===== config.mk =====
export PLATFORM = ihp-sg13g2
export DESIGN_NAME = branch_redirect_ctrl_flat
export DESIGN_NICKNAME = d
export VERILOG_FILES = /design/src/rtl/branch_redirect_ctrl_if.sv /design/src/rtl/branch_redirect_ctrl.sv /design/src/flat_wrapper.sv
export SDC_FILE = /design/constraint.sdc
export NUM_CORES = 1
export LEC_CHECK = 0
export BUFFER_PORTS_ARGS = -buffer_cell sg13g2_buf_2
export CAP_MARGIN = 20
export CORE_UTILIZATION = 40
export DETAILED_ROUTE_END_ITERATION = 10
export GPL_TIMING_DRIVEN = 0
export HOLD_SLACK_MARGIN = 0.08
export PLACE_DENSITY = 0.71
export REMOVE_ABC_BUFFERS = 1
export SYNTH_ARGS = -nofsm -noshare
export SYNTH_HDL_FRONTEND = slang
export SYNTH_SLANG_ARGS = --single-unit

===== constraint.sdc =====
create_clock -name clk -period 2.64 [get_ports clk]
set_input_delay 0.132 -clock clk [delete_from_list [all_inputs] [get_ports clk]]
set_output_delay 0.132 -clock clk [all_outputs]
set_load 0.005 [all_outputs]

===== src/rtl/branch_redirect_ctrl_if.sv =====
// EX-stage / PC-mux / pipeline-register bundle for branch_redirect_ctrl.
// master = EX stage and consumers, slave = redirect controller.
interface branch_redirect_ctrl_if #(
    parameter int ADDR_W = 32,
    parameter int CNT_W  = 16
);
    logic              ex_valid;
    logic              ex_branch;
    logic              ex_jump;
    logic              branch_condition;
    logic [ADDR_W-1:0] ex_target;
    logic              stall_in;
    logic              pc_sel;
    logic [ADDR_W-1:0] pc_target;
    logic              flush_ifid;
    logic              flush_idex;
    logic              ctrl_busy;
    logic [CNT_W-1:0]  taken_cnt;
    logic [CNT_W-1:0]  nottaken_cnt;

    modport master (
        output ex_valid, ex_branch, ex_jump, branch_condition, ex_target, stall_in,
        input  pc_sel, pc_target, flush_ifid, flush_idex, ctrl_busy, taken_cnt, nottaken_cnt
    );

    modport slave (
        input  ex_valid, ex_branch, ex_jump, branch_condition, ex_target, stall_in,
        output pc_sel, pc_target, flush_ifid, flush_idex, ctrl_busy, taken_cnt, nottaken_cnt
    );
endinterface


===== src/rtl/branch_redirect_ctrl.sv =====
// Redirect sequencer: turns a taken EX branch/jump into a PC redirect plus a fixed flush window.
// Optional branch statistics counters are enabled by defining BRANCH_STATS_EN.
module branch_redirect_ctrl #(
    parameter int ADDR_W       = 32,
    parameter int FLUSH_CYCLES = 2,
    parameter int CNT_W        = 16
) (
    input  logic                   clk,
    input  logic                   rst,
    branch_redirect_ctrl_if.slave  bus
);
    typedef enum logic [1:0] {
        ST_RUN   = 2'd0,
        ST_PEND  = 2'd1,
        ST_FLUSH = 2'd2
    } state_t;

    localparam logic [3:0] LP_CNT_INIT = 4'(FLUSH_CYCLES - 1);

    state_t            r_state;
    logic [3:0]        r_cnt;
    logic              r_pc_sel;
    logic [ADDR_W-1:0] r_pc_target;
    logic              r_flush;
    logic              r_busy;
    logic              w_taken;

    assign w_taken = bus.ex_valid & ((bus.ex_branch & bus.branch_condition) | bus.ex_jump);

    // Redirect FSM with registered pc_sel/target/flush/busy
    always_ff @(posedge clk or posedge rst) begin
        if (rst) begin
            r_state     <= ST_RUN;
            r_cnt       <= 4'd0;
            r_pc_sel    <= 1'b0;
            r_pc_target <= {ADDR_W{1'b0}};
            r_flush     <= 1'b0;
            r_busy      <= 1'b0;
        end else begin
            case (r_state)
                ST_RUN: begin
                    if (w_taken && !bus.stall_in) begin
                        r_pc_target <= bus.ex_target;
                        r_pc_sel    <= 1'b1;
                        r_flush     <= 1'b1;
                        r_busy      <= 1'b1;
                        r_cnt       <= LP_CNT_INIT;
                        r_state     <= ST_FLUSH;
                    end else if (w_taken) begin
                        r_pc_target <= bus.ex_target;
                        r_pc_sel    <= 1'b0;
                        r_flush     <= 1'b0;
                        r_busy      <= 1'b1;
                        r_state     <= ST_PEND;
                    end else begin
                        r_pc_sel    <= 1'b0;
                        r_flush     <= 1'b0;
                        r_busy      <= 1'b0;
                    end
                end
                ST_PEND: begin
                    // EX is frozen here; the target was already captured on entry
                    if (!bus.stall_in) begin
                        r_pc_sel <= 1'b1;
                        r_flush  <= 1'b1;
                        r_busy   <= 1'b1;
                        r_cnt    <= LP_CNT_INIT;
                        r_state  <= ST_FLUSH;
                    end else begin
                        r_pc_sel <= 1'b0;
                        r_flush  <= 1'b0;
                        r_busy   <= 1'b1;
                    end
                end
                ST_FLUSH: begin
                    r_pc_sel <= 1'b0;
                    if (r_cnt != 4'd0) begin
                        r_cnt   <= r_cnt - 4'd1;
                        r_flush <= 1'b1;
                        r_busy  <= 1'b1;
                    end else begin
                        r_flush <= 1'b0;
                        r_busy  <= 1'b0;
                        r_state <= ST_RUN;
                    end
                end
                default: begin
                    r_state  <= ST_RUN;
                    r_cnt    <= 4'd0;
                    r_pc_sel <= 1'b0;
                    r_flush  <= 1'b0;
                    r_busy   <= 1'b0;
                end
            endcase
        end
    end

    assign bus.pc_sel     = r_pc_sel;
    assign bus.pc_target  = r_pc_target;
    assign bus.flush_ifid = r_flush;
    assign bus.flush_idex = r_flush;
    assign bus.ctrl_busy  = r_busy;

`ifdef BRANCH_STATS_EN
    logic [CNT_W-1:0] r_taken_cnt;
    logic [CNT_W-1:0] r_nottaken_cnt;
    logic             w_count;

    assign w_count = (r_state == ST_RUN) & bus.ex_valid & bus.ex_branch & ~bus.stall_in;

    // Saturating taken / not-taken counters, only for right-path branches seen in RUN
    always_ff @(posedge clk or posedge rst) begin
        if (rst) begin
            r_taken_cnt    <= {CNT_W{1'b0}};
            r_nottaken_cnt <= {CNT_W{1'b0}};
        end else if (w_count && bus.branch_condition) begin
            if (r_taken_cnt != {CNT_W{1'b1}}) begin
                r_taken_cnt <= r_taken_cnt + {{(CNT_W-1){1'b0}}, 1'b1};
            end else begin
                r_taken_cnt <= r_taken_cnt;
            end
        end else if (w_count) begin
            if (r_nottaken_cnt != {CNT_W{1'b1}}) begin
                r_nottaken_cnt <= r_nottaken_cnt + {{(CNT_W-1){1'b0}}, 1'b1};
            end else begin
                r_nottaken_cnt <= r_nottaken_cnt;
            end
        end else begin
            r_taken_cnt    <= r_taken_cnt;
            r_nottaken_cnt <= r_nottaken_cnt;
        end
    end

    assign bus.taken_cnt    = r_taken_cnt;
    assign bus.nottaken_cnt = r_nottaken_cnt;
`else
    assign bus.taken_cnt    = {CNT_W{1'b0}};
    assign bus.nottaken_cnt = {CNT_W{1'b0}};
`endif
endmodule


===== src/flat_wrapper.sv =====
// flat-port wrapper written by rule: the top's interface ports become plain ports
module branch_redirect_ctrl_flat 
#(
    parameter int ADDR_W       = 32,
    parameter int FLUSH_CYCLES = 2,
    parameter int CNT_W        = 16
)
  (clk, rst, bus_ex_valid, bus_ex_branch, bus_ex_jump, bus_branch_condition, bus_ex_target, bus_stall_in, bus_pc_sel, bus_pc_target, bus_flush_ifid, bus_flush_idex, bus_ctrl_busy, bus_taken_cnt, bus_nottaken_cnt);
  branch_redirect_ctrl_if #(.ADDR_W(ADDR_W), .CNT_W(CNT_W)) bus_i ();
  input  logic clk;
  input  logic rst;
  input wire logic [$bits(bus_i.ex_valid)-1:0] bus_ex_valid;
  input wire logic [$bits(bus_i.ex_branch)-1:0] bus_ex_branch;
  input wire logic [$bits(bus_i.ex_jump)-1:0] bus_ex_jump;
  input wire logic [$bits(bus_i.branch_condition)-1:0] bus_branch_condition;
  input wire logic [$bits(bus_i.ex_target)-1:0] bus_ex_target;
  input wire logic [$bits(bus_i.stall_in)-1:0] bus_stall_in;
  output wire logic [$bits(bus_i.pc_sel)-1:0] bus_pc_sel;
  output wire logic [$bits(bus_i.pc_target)-1:0] bus_pc_target;
  output wire logic [$bits(bus_i.flush_ifid)-1:0] bus_flush_ifid;
  output wire logic [$bits(bus_i.flush_idex)-1:0] bus_flush_idex;
  output wire logic [$bits(bus_i.ctrl_busy)-1:0] bus_ctrl_busy;
  output wire logic [$bits(bus_i.taken_cnt)-1:0] bus_taken_cnt;
  output wire logic [$bits(bus_i.nottaken_cnt)-1:0] bus_nottaken_cnt;
  assign bus_i.ex_valid = bus_ex_valid;
  assign bus_i.ex_branch = bus_ex_branch;
  assign bus_i.ex_jump = bus_ex_jump;
  assign bus_i.branch_condition = bus_branch_condition;
  assign bus_i.ex_target = bus_ex_target;
  assign bus_i.stall_in = bus_stall_in;
  assign bus_pc_sel = bus_i.pc_sel;
  assign bus_pc_target = bus_i.pc_target;
  assign bus_flush_ifid = bus_i.flush_ifid;
  assign bus_flush_idex = bus_i.flush_idex;
  assign bus_ctrl_busy = bus_i.ctrl_busy;
  assign bus_taken_cnt = bus_i.taken_cnt;
  assign bus_nottaken_cnt = bus_i.nottaken_cnt;
  branch_redirect_ctrl #(.ADDR_W(ADDR_W), .FLUSH_CYCLES(FLUSH_CYCLES), .CNT_W(CNT_W)) u_core (.clk(clk), .rst(rst), .bus(bus_i));
endmodule

== Word-level counts from Yosys, hierarchy flattened ==
Index checks and enable logic that the tools add are counted.

* Register bits: 41
* Input port bits: 39
* Output and inout bits: 68
* Logic and storage cells: 44

* Add/subtract/negate cells: 1
* Equality and inequality tests: 7
* Mux-type cells: 19
* Bitwise operators: 3
* Reductions and logical operators: 8

{| class="wikitable"
|+ Operators with widths
! cell !! number
|-
| $mux W32 || 2
|-
| $mux W4 || 3
|-
| $pmux W4 S3 || 1
|-
| $mux W2 || 4
|-
| $pmux W1 S3 || 2
|-
| $pmux W2 S3 || 1
|-
| $reduce_and A3 Y1 || 2
|-
| $mux W1 || 5
|-
| $ne A2 B1 Y1 const B || 2
|-
| $ne A2 B2 Y1 const B || 2
|-
| $reduce_bool A4 Y1 || 1
|-
| $sub A4 B1 Y4 const B || 1
|-
| $ne A3 B1 Y1 const B || 1
|-
| $and A1 B1 Y1 || 2
|-
| $eq A2 B1 Y1 const B || 1
|-
| $eq A2 B2 Y1 const B || 1
|-
| $logic_not A2 Y1 || 1
|-
| $pmux W1 S2 || 1
|-
| $reduce_and A2 Y1 || 1
|-
| $reduce_bool A2 Y1 || 1
|-
| $logic_and A1 B1 Y1 || 1
|-
| $logic_not A1 Y1 || 1
|-
| $or A1 B1 Y1 || 1
|}

== Logic depth before layout (Yosys ltp) ==
Gate-level depths: netlist of the first run.

* Word-level depth: 6
* Mapped depth: 5
* Gate-level depth less buffers: 4

== Worst setup path after synthesis of the first run ==
No wires, ideal clock.

* Path type: flip-flop to flip-flop
* Start point: register u_core.r_state[1]
* End point: register u_core.r_pc_target[0], in the netlist u_core.bus.pc_target[0]
* Library setup time: 0.118 ns
* Data arrival time: 0.691 ns
* Required time: 2.522 ns
* Setup slack: 1.831 ns
* Stages on the path, launching flop included: 6
* Buffers on the path: 2
* Clock period less this slack: 0.809 ns
* Cell sequence: dfrbpq_1 > nor2_2 > nand3_1 > buf_8 > buf_16 > mux2_1

* Cells in the longest elaborated chain, start to end: 2

{| class="wikitable"
|+ Ends and longest elaborated chain
! item !! line !! RTL
|-
| start, declared || branch_redirect_ctrl.sv:20 || <nowiki>state_t r_state;</nowiki>
|-
| start signal, assigned || branch_redirect_ctrl.sv:33 || <nowiki>r_state <= ST_RUN;</nowiki>
|-
| start signal, assigned || branch_redirect_ctrl.sv:48 || <nowiki>r_state <= ST_FLUSH;</nowiki>
|-
| start signal, assigned || branch_redirect_ctrl.sv:54 || <nowiki>r_state <= ST_PEND;</nowiki>
|-
| $logic_not A2 Y1 || branch_redirect_ctrl.sv:40 || <nowiki>case (r_state)</nowiki>
|-
| $reduce_and A2 Y1 (no source line) || -- ||
|-
| end signal, assigned || branch_redirect_ctrl.sv:36 || <nowiki>r_pc_target <= {ADDR_W{1'b0}};</nowiki>
|-
| end signal, assigned || branch_redirect_ctrl.sv:43 || <nowiki>r_pc_target <= bus.ex_target;</nowiki>
|-
| end signal, assigned || branch_redirect_ctrl.sv:50 || <nowiki>r_pc_target <= bus.ex_target;</nowiki>
|-
| end, declared || branch_redirect_ctrl.sv:23 || <nowiki>logic [ADDR_W-1:0] r_pc_target;</nowiki>
|}

Every way passes these cells.
A chain may end at the register's enable or synchronous reset.

== Worst setup path after layout of the first run ==
* Start point: register u_core.r_state[1]
* End point: register u_core.r_pc_target[13], in the netlist u_core.bus.pc_target[13]

The elaborated chain is that of the path after synthesis.

==> impl_metrics.yaml, run 1 <==
routing:
  via_count: 1222
  route.final.wire_length_um: 6573
  vias_per_cell: 4.869
  drt_iter0_drc: 42
  remaining_drc_errors: 0
  antenna_left: 0
  drtPass1Iterations: 3
  wl_per_cell_um: 26.19
cts:
  cts_buffer_depth: 2
  cts_setup_buffers: 0
  clk_pin_slew_ps: 50
  cts_tree: "done"
  clockRootBuffer: "buf_4"
  cts_made_buffers: 9
  worstSkewPairLatency_ps: 230
  clkSinkCount: 41
  cts_max_level: 3
power:
  ir_drop_uv: 4149
  powerDensity_nw_per_um2: 508.9
  p_leak_uw: 0.2572
place:
  portBuffers: 74
  dp_hpwl_um: 5332
  dpl-instance-area_um2: 3926
  dp_slack_ps: 1260
  gp_congestion: 0.5714
timing:
  min_period_ps: 1309
  tightest_slew_ps: 230.6
  setup_viol_count_final: 0
  rsz0062_at_grt: "no"
  hold_viol: 0
  slew_headroom_pct: 90.80
  skew_ps: 5.348
  fmax_mhz: 764.1
  drv_fanout: 0
  tns_ps: 0
  post-route-period-util_pct: 49.57
  layout_setup_ws_ps: 1331
  slew_viol_final: 0
setup_path:
  regToRegSetupSlack_ps: 1330
  cp-end-kind: "flop"
  timing.rr.start: "u_core.r_state[1]"
  startpoint_type: "flop"
  critical-path-top-delay-family: "buffers and inverters"
  cpMostUsedCell: "buf_1"
  crit_start: "u_core.r_state[1]"
  crit_fanout: 8
  endpoint: "u_core.bus.pc_target[13]"
  crit_chain: "nor2_2 > nand3_1 > buf_1 > buf_1 > buf_1 > mux2_1"
  cp_slowest_stage_delay_ps: 260
  rr_worst_depth: 6
  cp.depth: 6
  cp_num_buf_inv: 3
  cp.required_ps: 2750
  critPathSlowestCell: "buf_1"
  crit_arrival_ps: 1420
  setup.worst_path.class: "reg2reg"
  reg2reg_to: "u_core.bus.pc_target[13]"
logic_synthesis:
  synth_seq_cells: 41
  synthTopCellsByArea: "dfrbpq_1 60%, mux2_1 16%, buf_1 7.2%"
  syn_inst: 148
  synth_warnings: 1
  yosysSeqAreaShare_pct: 60.23
  synth.distinct_cells: 22
  syn_area_um2: 3335
  synth_top_area_share_pct: 60.23
  avgSynthCellArea_um2: 22.53
  synth_top_cell_by_area: "dfrbpq_1"
floorplanning:
  core_um2: 7887
  die_area_um2: 15950
  die_h_um: 126.3
  row_count: 23
  die_w_um: 126.3
  initial_core_util_pct: 42.28
  io_pins: 107
  tapCellCount: 0
layout:
  final_cell_area_um2: 4193
  seqCellArea_um2: 2009
  nets: 285
  multi_input_area_um2: 903.6
  fillers: 433
  post-route-util_pct: 53.16
  area_growth_pct: 25.73
  diodes: 0
  drive_gt1_share_pct: 34.66
global_routing:
  grt_max_degree: 9
  grt_antenna_before_repair: 0
  grt_pass1_vias: 1371
  grt_pass1_wl_um: 9777
  gr-total-overflow: 0
  grt_use_total_pct: 5.747
outcome:
  status: "finished clean"
min_path:
  hp-class: "in2reg"
flow_run:
  maxCapViolations: 0
==> worst min-delay path by stage <==
stage                                  from                  endpoint  slack [ps]  cells past startpoint
final                     bus_ex_target[23]  u_core.bus.pc_target[23]         100                      2
after detailed placement    u_core.r_cnt[3]           u_core.r_cnt[3]         300                      1
after global routing       bus_ex_target[6]   u_core.bus.pc_target[6]          80                      2
after global placement      u_core.r_cnt[3]           u_core.r_cnt[3]         290                      1
after floorplan                bus_stall_in         u_core.bus.pc_sel         200                      1
after CTS                 bus_ex_target[31]  u_core.bus.pc_target[31]          90                      2
==> cell usage in the layout (no fill, tap or decap), drive strengths merged <==
cell,count
nor4,1
nor2b,2
inv,10
nand3,1
nor2,5
dfrbpq,41
tielo,32
nand2b,3
dlygate4sd3,6
o21ai,6
nand3b,1
buf,96
a21oi,4
a21o,3
nand2,1
or2,5
mux2,32
nor3,2
==> synth_stat cells <==
cell and number:
a21o_1 2, dfrbpq_1 41, nand3b_1 1, nor2_1 4, nor2b_1 2, tielo 1, buf_8 1, nor4_1 1
o21ai_1 6, nand3_1 1, or2_1 5, nor3_1 2, buf_16 3, nand2b_1 3, buf_1 33, a21oi_1 4
mux2_1 30, inv_1 3, mux2_2 2, a21o_2 1, nand2_1 1, nor2_2 1
==> report_power, final <==
part / total (uW) / switching, uW / internal (uW)
Sequential: 1310 / 90.2 / 1220
Clock: 279 / 146 / 133
Combinational: 545 / 205 / 339
Total: 2130 / 441 / 1690
==> cell families after synthesis <==
kind of cell           after synthesis  share of synthesized area [%]
flip-flops                          41                          60.23
buffers and inverters               40                          12.46
multiplexers                        32                          17.52
AND/OR/NAND/NOR                     21                          5.658
AO/OA/AOI/OAI                       13                          3.917
other                                1                         0.2176
==> metal layers <==
layer	routed length (um)	vias up	global-route usage [%]
Metal1	-	670	-
Metal2	3138	552	12.93
Metal3	3435	0	10.32
Metal4	0	0	0
Metal5	0	-	0
==> area by class of cell <==
type | instances | area share, %
sequential | 41 | 47.90
multi-input combinational | 66 | 21.55
timing repair buffer | 93 | 20.60
tie | 32 | 5.539
clock buffer | 9 | 3.116
clock inverter | 7 | 0.9087
inverter | 3 | 0.3894
==> state kept, by name, indices dropped and copies added, names as in the netlist <==
name / count
u_core.r_cnt: 4
u_core.bus.ctrl_busy: 1
u_core.r_state: 2
u_core.bus.pc_target: 32
u_core.bus.pc_sel: 1
u_core.bus.flush_idex: 1
==> what timing repair did <==
item / in CTS / in global routing
setup endpoints to repair: 0 / 0
hold endpoints to repair: 1 / 5
hold buffers: 1 / 5
resized for setup: 0 / 0
==> metrics by stage <==
| step | std cells | total power (uW) | hold WS [ps] |
|---|---|---|---|
| 2_1_floorplan | 142 | 1589 | 203.2 |
| 3_3_place_gp | 216 | 1879 | 294.2 |
| 3_5_place_dp | 229 | 1866 | 297.4 |
| 4_1_cts | 246 | 2149 | 89.23 |
| 5_1_grt | 251 | 2246 | 80.44 |
| 6_report | 251 | 2134 | 95.74 |
(Power assumes the default switching activity.)
==> run 2, diff against run 1 <==
clock period = 1.25 ns   (was 2.64 ns; I/O delays follow)
==> impl_metrics.yaml, run 2 (same netlist as run 1, synthesis figures left out) <==
cts:
  cts_buffer_depth: 2
  cts_max_level: 3
  clk_pin_slew_ps: 40
  clockRootBuffer: "buf_4"
  worstSkewPairLatency_ps: 220
  clkSinkCount: 41
  cts_tree: "done"
  cts_setup_buffers: 0
  cts_made_buffers: 9
routing:
  drtPass1Iterations: 4
  drt_iter0_drc: 70
  wl_metal4_um: 60
  vias_per_cell: 4.921
  antenna_left: 0
  wl_metal3_um: 3601
  via_count: 1368
  remaining_drc_errors: 0
  route.final.wire_length_um: 7504
  wl_metal2_um: 3842
  wl_per_cell_um: 26.99
floorplanning:
  die_w_um: 126.3
  initial_core_util_pct: 42.28
  die_area_um2: 15950
  die_h_um: 126.3
  io_pins: 107
  tapCellCount: 0
  row_count: 23
  core_um2: 7887
layout:
  nets: 312
  final_cell_area_um2: 4652
  diodes: 0
  area_growth_pct: 39.50
  layout_commonest_cell: "buf_2"
  final_cell_mix: "76 x buf_2, 41 x dfrbpq_1, 33 x dlygate4sd3_1, 32 x tielo, 30 x mux2_1"
  fillers: 391
  post-route-util_pct: 58.98
  drive_gt1_share_pct: 32.73
  instances_no_fill: 278
  largest_reg_flops: 32
setup_path:
  regToRegSetupSlack_ps: 110
  setup.worst_path.class: "reg2reg"
  cp-end-kind: "flop"
  startpoint_type: "flop"
  crit_fanout: 7
  crit_arrival_ps: 1240
  cp.required_ps: 1360
place:
  post-place-cells: 229
  dp_hpwl_um: 5332
  portBuffers: 74
  gp_congestion: 0.5714
  dpl-instance-area_um2: 3926
  dp_slack_ps: -77.87
timing:
  min_period_ps: 1136
  setup_viol_count_final: 0
  tightest_slew_ps: 232.0
  slew_headroom_pct: 90.75
  skew_ps: 3.826
  fmax_mhz: 879.9
  rsz0062_at_grt: "no"
  drv_fanout: 0
  hold_viol: 0
  hold_slack_ps: 103.2
  post-route-period-util_pct: 90.92
  slew_viol_final: 0
  layout_setup_ws_ps: 113.5
global_routing:
  gr-total-overflow: 0
  grt_pass1_vias: 1548
  grt_pass1_wl_um: 11280
  grt_max_degree: 9
  grt_antenna_before_repair: 0
  grt_use_total_pct: 6.606
power:
  p_leak_uw: 0.2396
  ir_drop_uv: 8777
  powerDensity_nw_per_um2: 990.0
min_path:
  hp-class: "in2reg"
flow_run:
  maxCapViolations: 0
outcome:
  status: "finished clean"
==> run 2: layer usage <==
layer	vias up	part of all wire, %	track usage, %
Metal4	0	0.80	0
Metal3	14	48	10.81
Metal5	-	0	0
Metal2	630	51	16.25
Metal1	724	-	-
==> run 2: where the power goes <==
group,switching [uW],total (uW),internal [uW]
Clock,305,586,281
Sequential,208,2780,2580
Combinational,460,1230,774
Total,974,4610,3630
==> run 2: repair_timing <==
action	in CTS	in global routing
hold buffers	33	0
endpoints found under the hold margin	35	0
setup endpoints to repair	16	13
pin swaps	0	0
gates resized for setup	3	3
==> run 2: stage by stage <==
stage | total power (uW) | TNS [ps]
floorplan | 3357 | -15900
finish | 4606 | 0
detailed placement | 3940 | -712.3
CTS | 4604 | 0
global placement | 3968 | -35680
global route | 4847 | 0
==> run 2: final timing paths <==
kind	endpoint	cells after the start	from
setup / recovery	u_core.bus.pc_target[26]	6	u_core.r_state[1]
hold / removal	u_core.bus.pc_sel	3	bus_ex_valid
setup reg to reg	u_core.bus.pc_target[26]	6	u_core.r_state[1]
hold reg to reg	u_core.r_cnt[3]	1	u_core.r_cnt[3]
max in group asynchronous	u_core.bus.pc_target[19]	4	rst
min in group asynchronous	u_core.r_state[0]	3	rst
==> run 2: cell type report <==
| type | instances | area (um^2) | area share [%] |
|---|---|---|---|
| clock buffer | 9 | 130.6 | 2.808 |
| timing repair buffer | 120 | 1323 | 28.43 |
| clock inverter | 7 | 38.10 | 0.8190 |
| sequential | 41 | 2009 | 43.17 |
| multi-input combinational | 66 | 903.6 | 19.42 |
| tie | 32 | 232.2 | 4.992 |
| inverter | 3 | 16.33 | 0.3510 |
==> run 2: worst max-delay path, cell delays in order, from the launching register on <==
cell      delay, ps
dfrbpq_1        250
nor2_2           60
nand3_1          50
buf_1           140
buf_2           160
buf_1           170
mux2_1          190
==> run 3, diff against run 2 <==
--- a/config.mk
+++ b/config.mk
@@ -9,3 +9,5 @@
 export CAP_MARGIN = 20
+export CORE_ASPECT_RATIO = 0.9
 export CORE_UTILIZATION = 40
+export CTS_CLUSTER_SIZE = 5
 export DETAILED_ROUTE_END_ITERATION = 10
==> constraint.sdc (replaced) <==
create_clock -name clk -period 1.25 [get_ports clk]
set_input_delay 0 -clock clk [delete_from_list [all_inputs] [get_ports clk]]
set_output_delay 0 -clock clk [all_outputs]
set_load 0.005 [all_outputs]
==> impl_metrics.yaml, run 3 (same netlist as run 1, synthesis figures left out) <==
cts:
  cts_made_buffers: 9
  worstSkewPairLatency_ps: 230
  clockRootBuffer: "buf_4"
  clk_pin_slew_ps: 40
  cts_max_level: 3
  cts_buffer_depth: 2
  clkSinkCount: 41
  cts_tree: "done"
min_path:
  hp-class: "in2reg"
timing:
  tightest_slew_ps: 245.4
  fmax_mhz: 925.5
  min_period_ps: 1081
  rsz0062_at_grt: "no"
  setup_viol_count_final: 0
  skew_ps: 3.926
  slew_headroom_pct: 90.21
  post-route-period-util_pct: 86.44
  hold_viol: 0
  slew_viol_final: 0
  layout_setup_ws_ps: 169.5
  drv_fanout: 0
setup_path:
  timing.rr.start: "u_core.r_state[1]"
  cp.required_ps: 1360
  regToRegSetupSlack_ps: 170
  crit_start: "u_core.r_state[1]"
  cpMostUsedCell: "buf_4"
  cp-end-kind: "flop"
  cp.depth: 6
  startpoint_type: "flop"
  setup.worst_path.class: "reg2reg"
  endpoint: "u_core.bus.pc_target[29]"
  cp_num_buf_inv: 3
  critPathSlowestCell: "dfrbpq_1"
  crit_arrival_ps: 1190
  cp_slowest_stage_delay_ps: 260
  reg2reg_to: "u_core.bus.pc_target[29]"
  crit_fanout: 8
  critical-path-top-delay-family: "buffers and inverters"
  rr_worst_depth: 6
  crit_chain: "nor2_2 > nand3_1 > buf_4 > buf_4 > buf_2 > mux2_2"
floorplanning:
  tapCellCount: 0
  core_um2: 7943
  row_count: 22
  io_pins: 107
  initial_core_util_pct: 41.98
  die_area_um2: 15960
  die_w_um: 131.2
  die_h_um: 121.6
power:
  p_int_uw: 3642
  powerDensity_nw_per_um2: 979.5
  ir_drop_uv: 5810
  p_sw_uw: 953.6
  p_leak_uw: 0.2441
  finalPower_uw: 4596
  pwr-share-comb_pct: 26.7
  seqPwrFrac_pct: 60.5
  clock_power_share_pct: 12.8
  switching_share_pct: 20.75
global_routing:
  grt_antenna_before_repair: 0
  grt_util_metal3_pct: 11.55
  grt_max_degree: 9
  grt_pass1_vias: 1541
  grt_util_metal4_pct: 0
  grt_use_total_pct: 6.779
  gr-total-overflow: 0
  gr-max-usage-layer: "Metal2"
  grt_pass1_wl_um: 11430
  use_metal2_pct: 16.25
layout:
  drive_gt1_share_pct: 32.38
  diodes: 0
  layout_commonest_cell: "buf_2"
  nets: 315
  final_cell_mix: "76 x buf_2, 41 x dfrbpq_1, 35 x dlygate4sd3_1, 32 x tielo, 30 x mux2_1"
  fillers: 392
  area_growth_pct: 40.70
  post-route-util_pct: 59.07
  largest_reg_flops: 32
routing:
  route.final.wire_length_um: 7572
  wl_per_cell_um: 26.95
  via_count: 1366
  vias_per_cell: 4.861
  antenna_left: 0
  drtPass1Iterations: 4
  remaining_drc_errors: 0
  drt_iter0_drc: 54
flow_run:
  maxCapViolations: 0
place:
  gp_congestion: 0.5773
  dp_slack_ps: -170.9
  dp_hpwl_um: 5487
  portBuffers: 74
outcome:
  status: "finished clean"
## run 3: changes by cell type in the layout (fill, tap and decap cells not counted), sizes merged
cell	previous run	this run
dlygate4sd3	33	35
buf	96	97
## run 3: power by group through the flow
stage | Sequential, uW | Combinational, uW | Clock, uW
5_1_grt | 2840 | 1350 | 663
4_1_cts | 2780 | 1220 | 609
3_5_place_dp | 2800 | 1140 | 0
3_3_place_gp | 2780 | 1180 | 0
2_1_floorplan | 2790 | 571 | 0
6_report | 2780 | 1230 | 587
## run 3: routing by layer
metal,vias up,share of wire (%),routed length [um]
Metal3,10,49,3738
Metal1,730,-,-
Metal2,626,50,3771
Metal4,0,0.81,61
Metal5,-,0,0
## run 3: how the worst min path moves through the flow
stage	slack, ps	to	cells after the start	from
6_report	120	u_core.bus.ctrl_busy	4	bus_ex_jump
5_1_grt	120	u_core.bus.ctrl_busy	4	bus_ex_jump
4_1_cts	100	u_core.bus.ctrl_busy	4	bus_ex_jump
3_5_place_dp	180	u_core.bus.pc_sel	2	bus_stall_in
3_3_place_gp	170	u_core.bus.pc_sel	2	bus_stall_in
2_1_floorplan	70	u_core.bus.pc_sel	1	bus_stall_in
## run 3: metrics by stage
step	hold WS [ps]	std cells	setup TNS, ps	cell area (um^2)
3_5_place_dp	180.3	228	-2459	3919
2_1_floorplan	71.24	142	-15900	3161
3_3_place_gp	174.3	216	-32560	3832
6_report	115.1	281	0	4692
4_1_cts	100.8	279	0	4665
5_1_grt	117.1	281	0	4692
## run 3: layout make-up
type | count | area, um^2 | area share, %
inverter | 3 | 16.33 | 0.3480
tie | 32 | 232.2 | 4.950
clock inverter | 7 | 38.10 | 0.8121
clock buffer | 9 | 130.6 | 2.784
timing repair buffer | 123 | 1363 | 29.04
multi-input combinational | 66 | 903.6 | 19.26
sequential | 41 | 2009 | 42.81
## run 3: worst min-delay path, stage by stage
cell     delay, ps
buf_2           60
a21o_2          80
a21oi_1         80
o21ai_1         70
## run 3: what timing repair did
action,CTS,global route
setup buffers,0,3
endpoints found under the hold margin,39,0
hold buffers,35,0
resized for setup,3,1
pin swaps,0,1
setup endpoints to repair,16,16
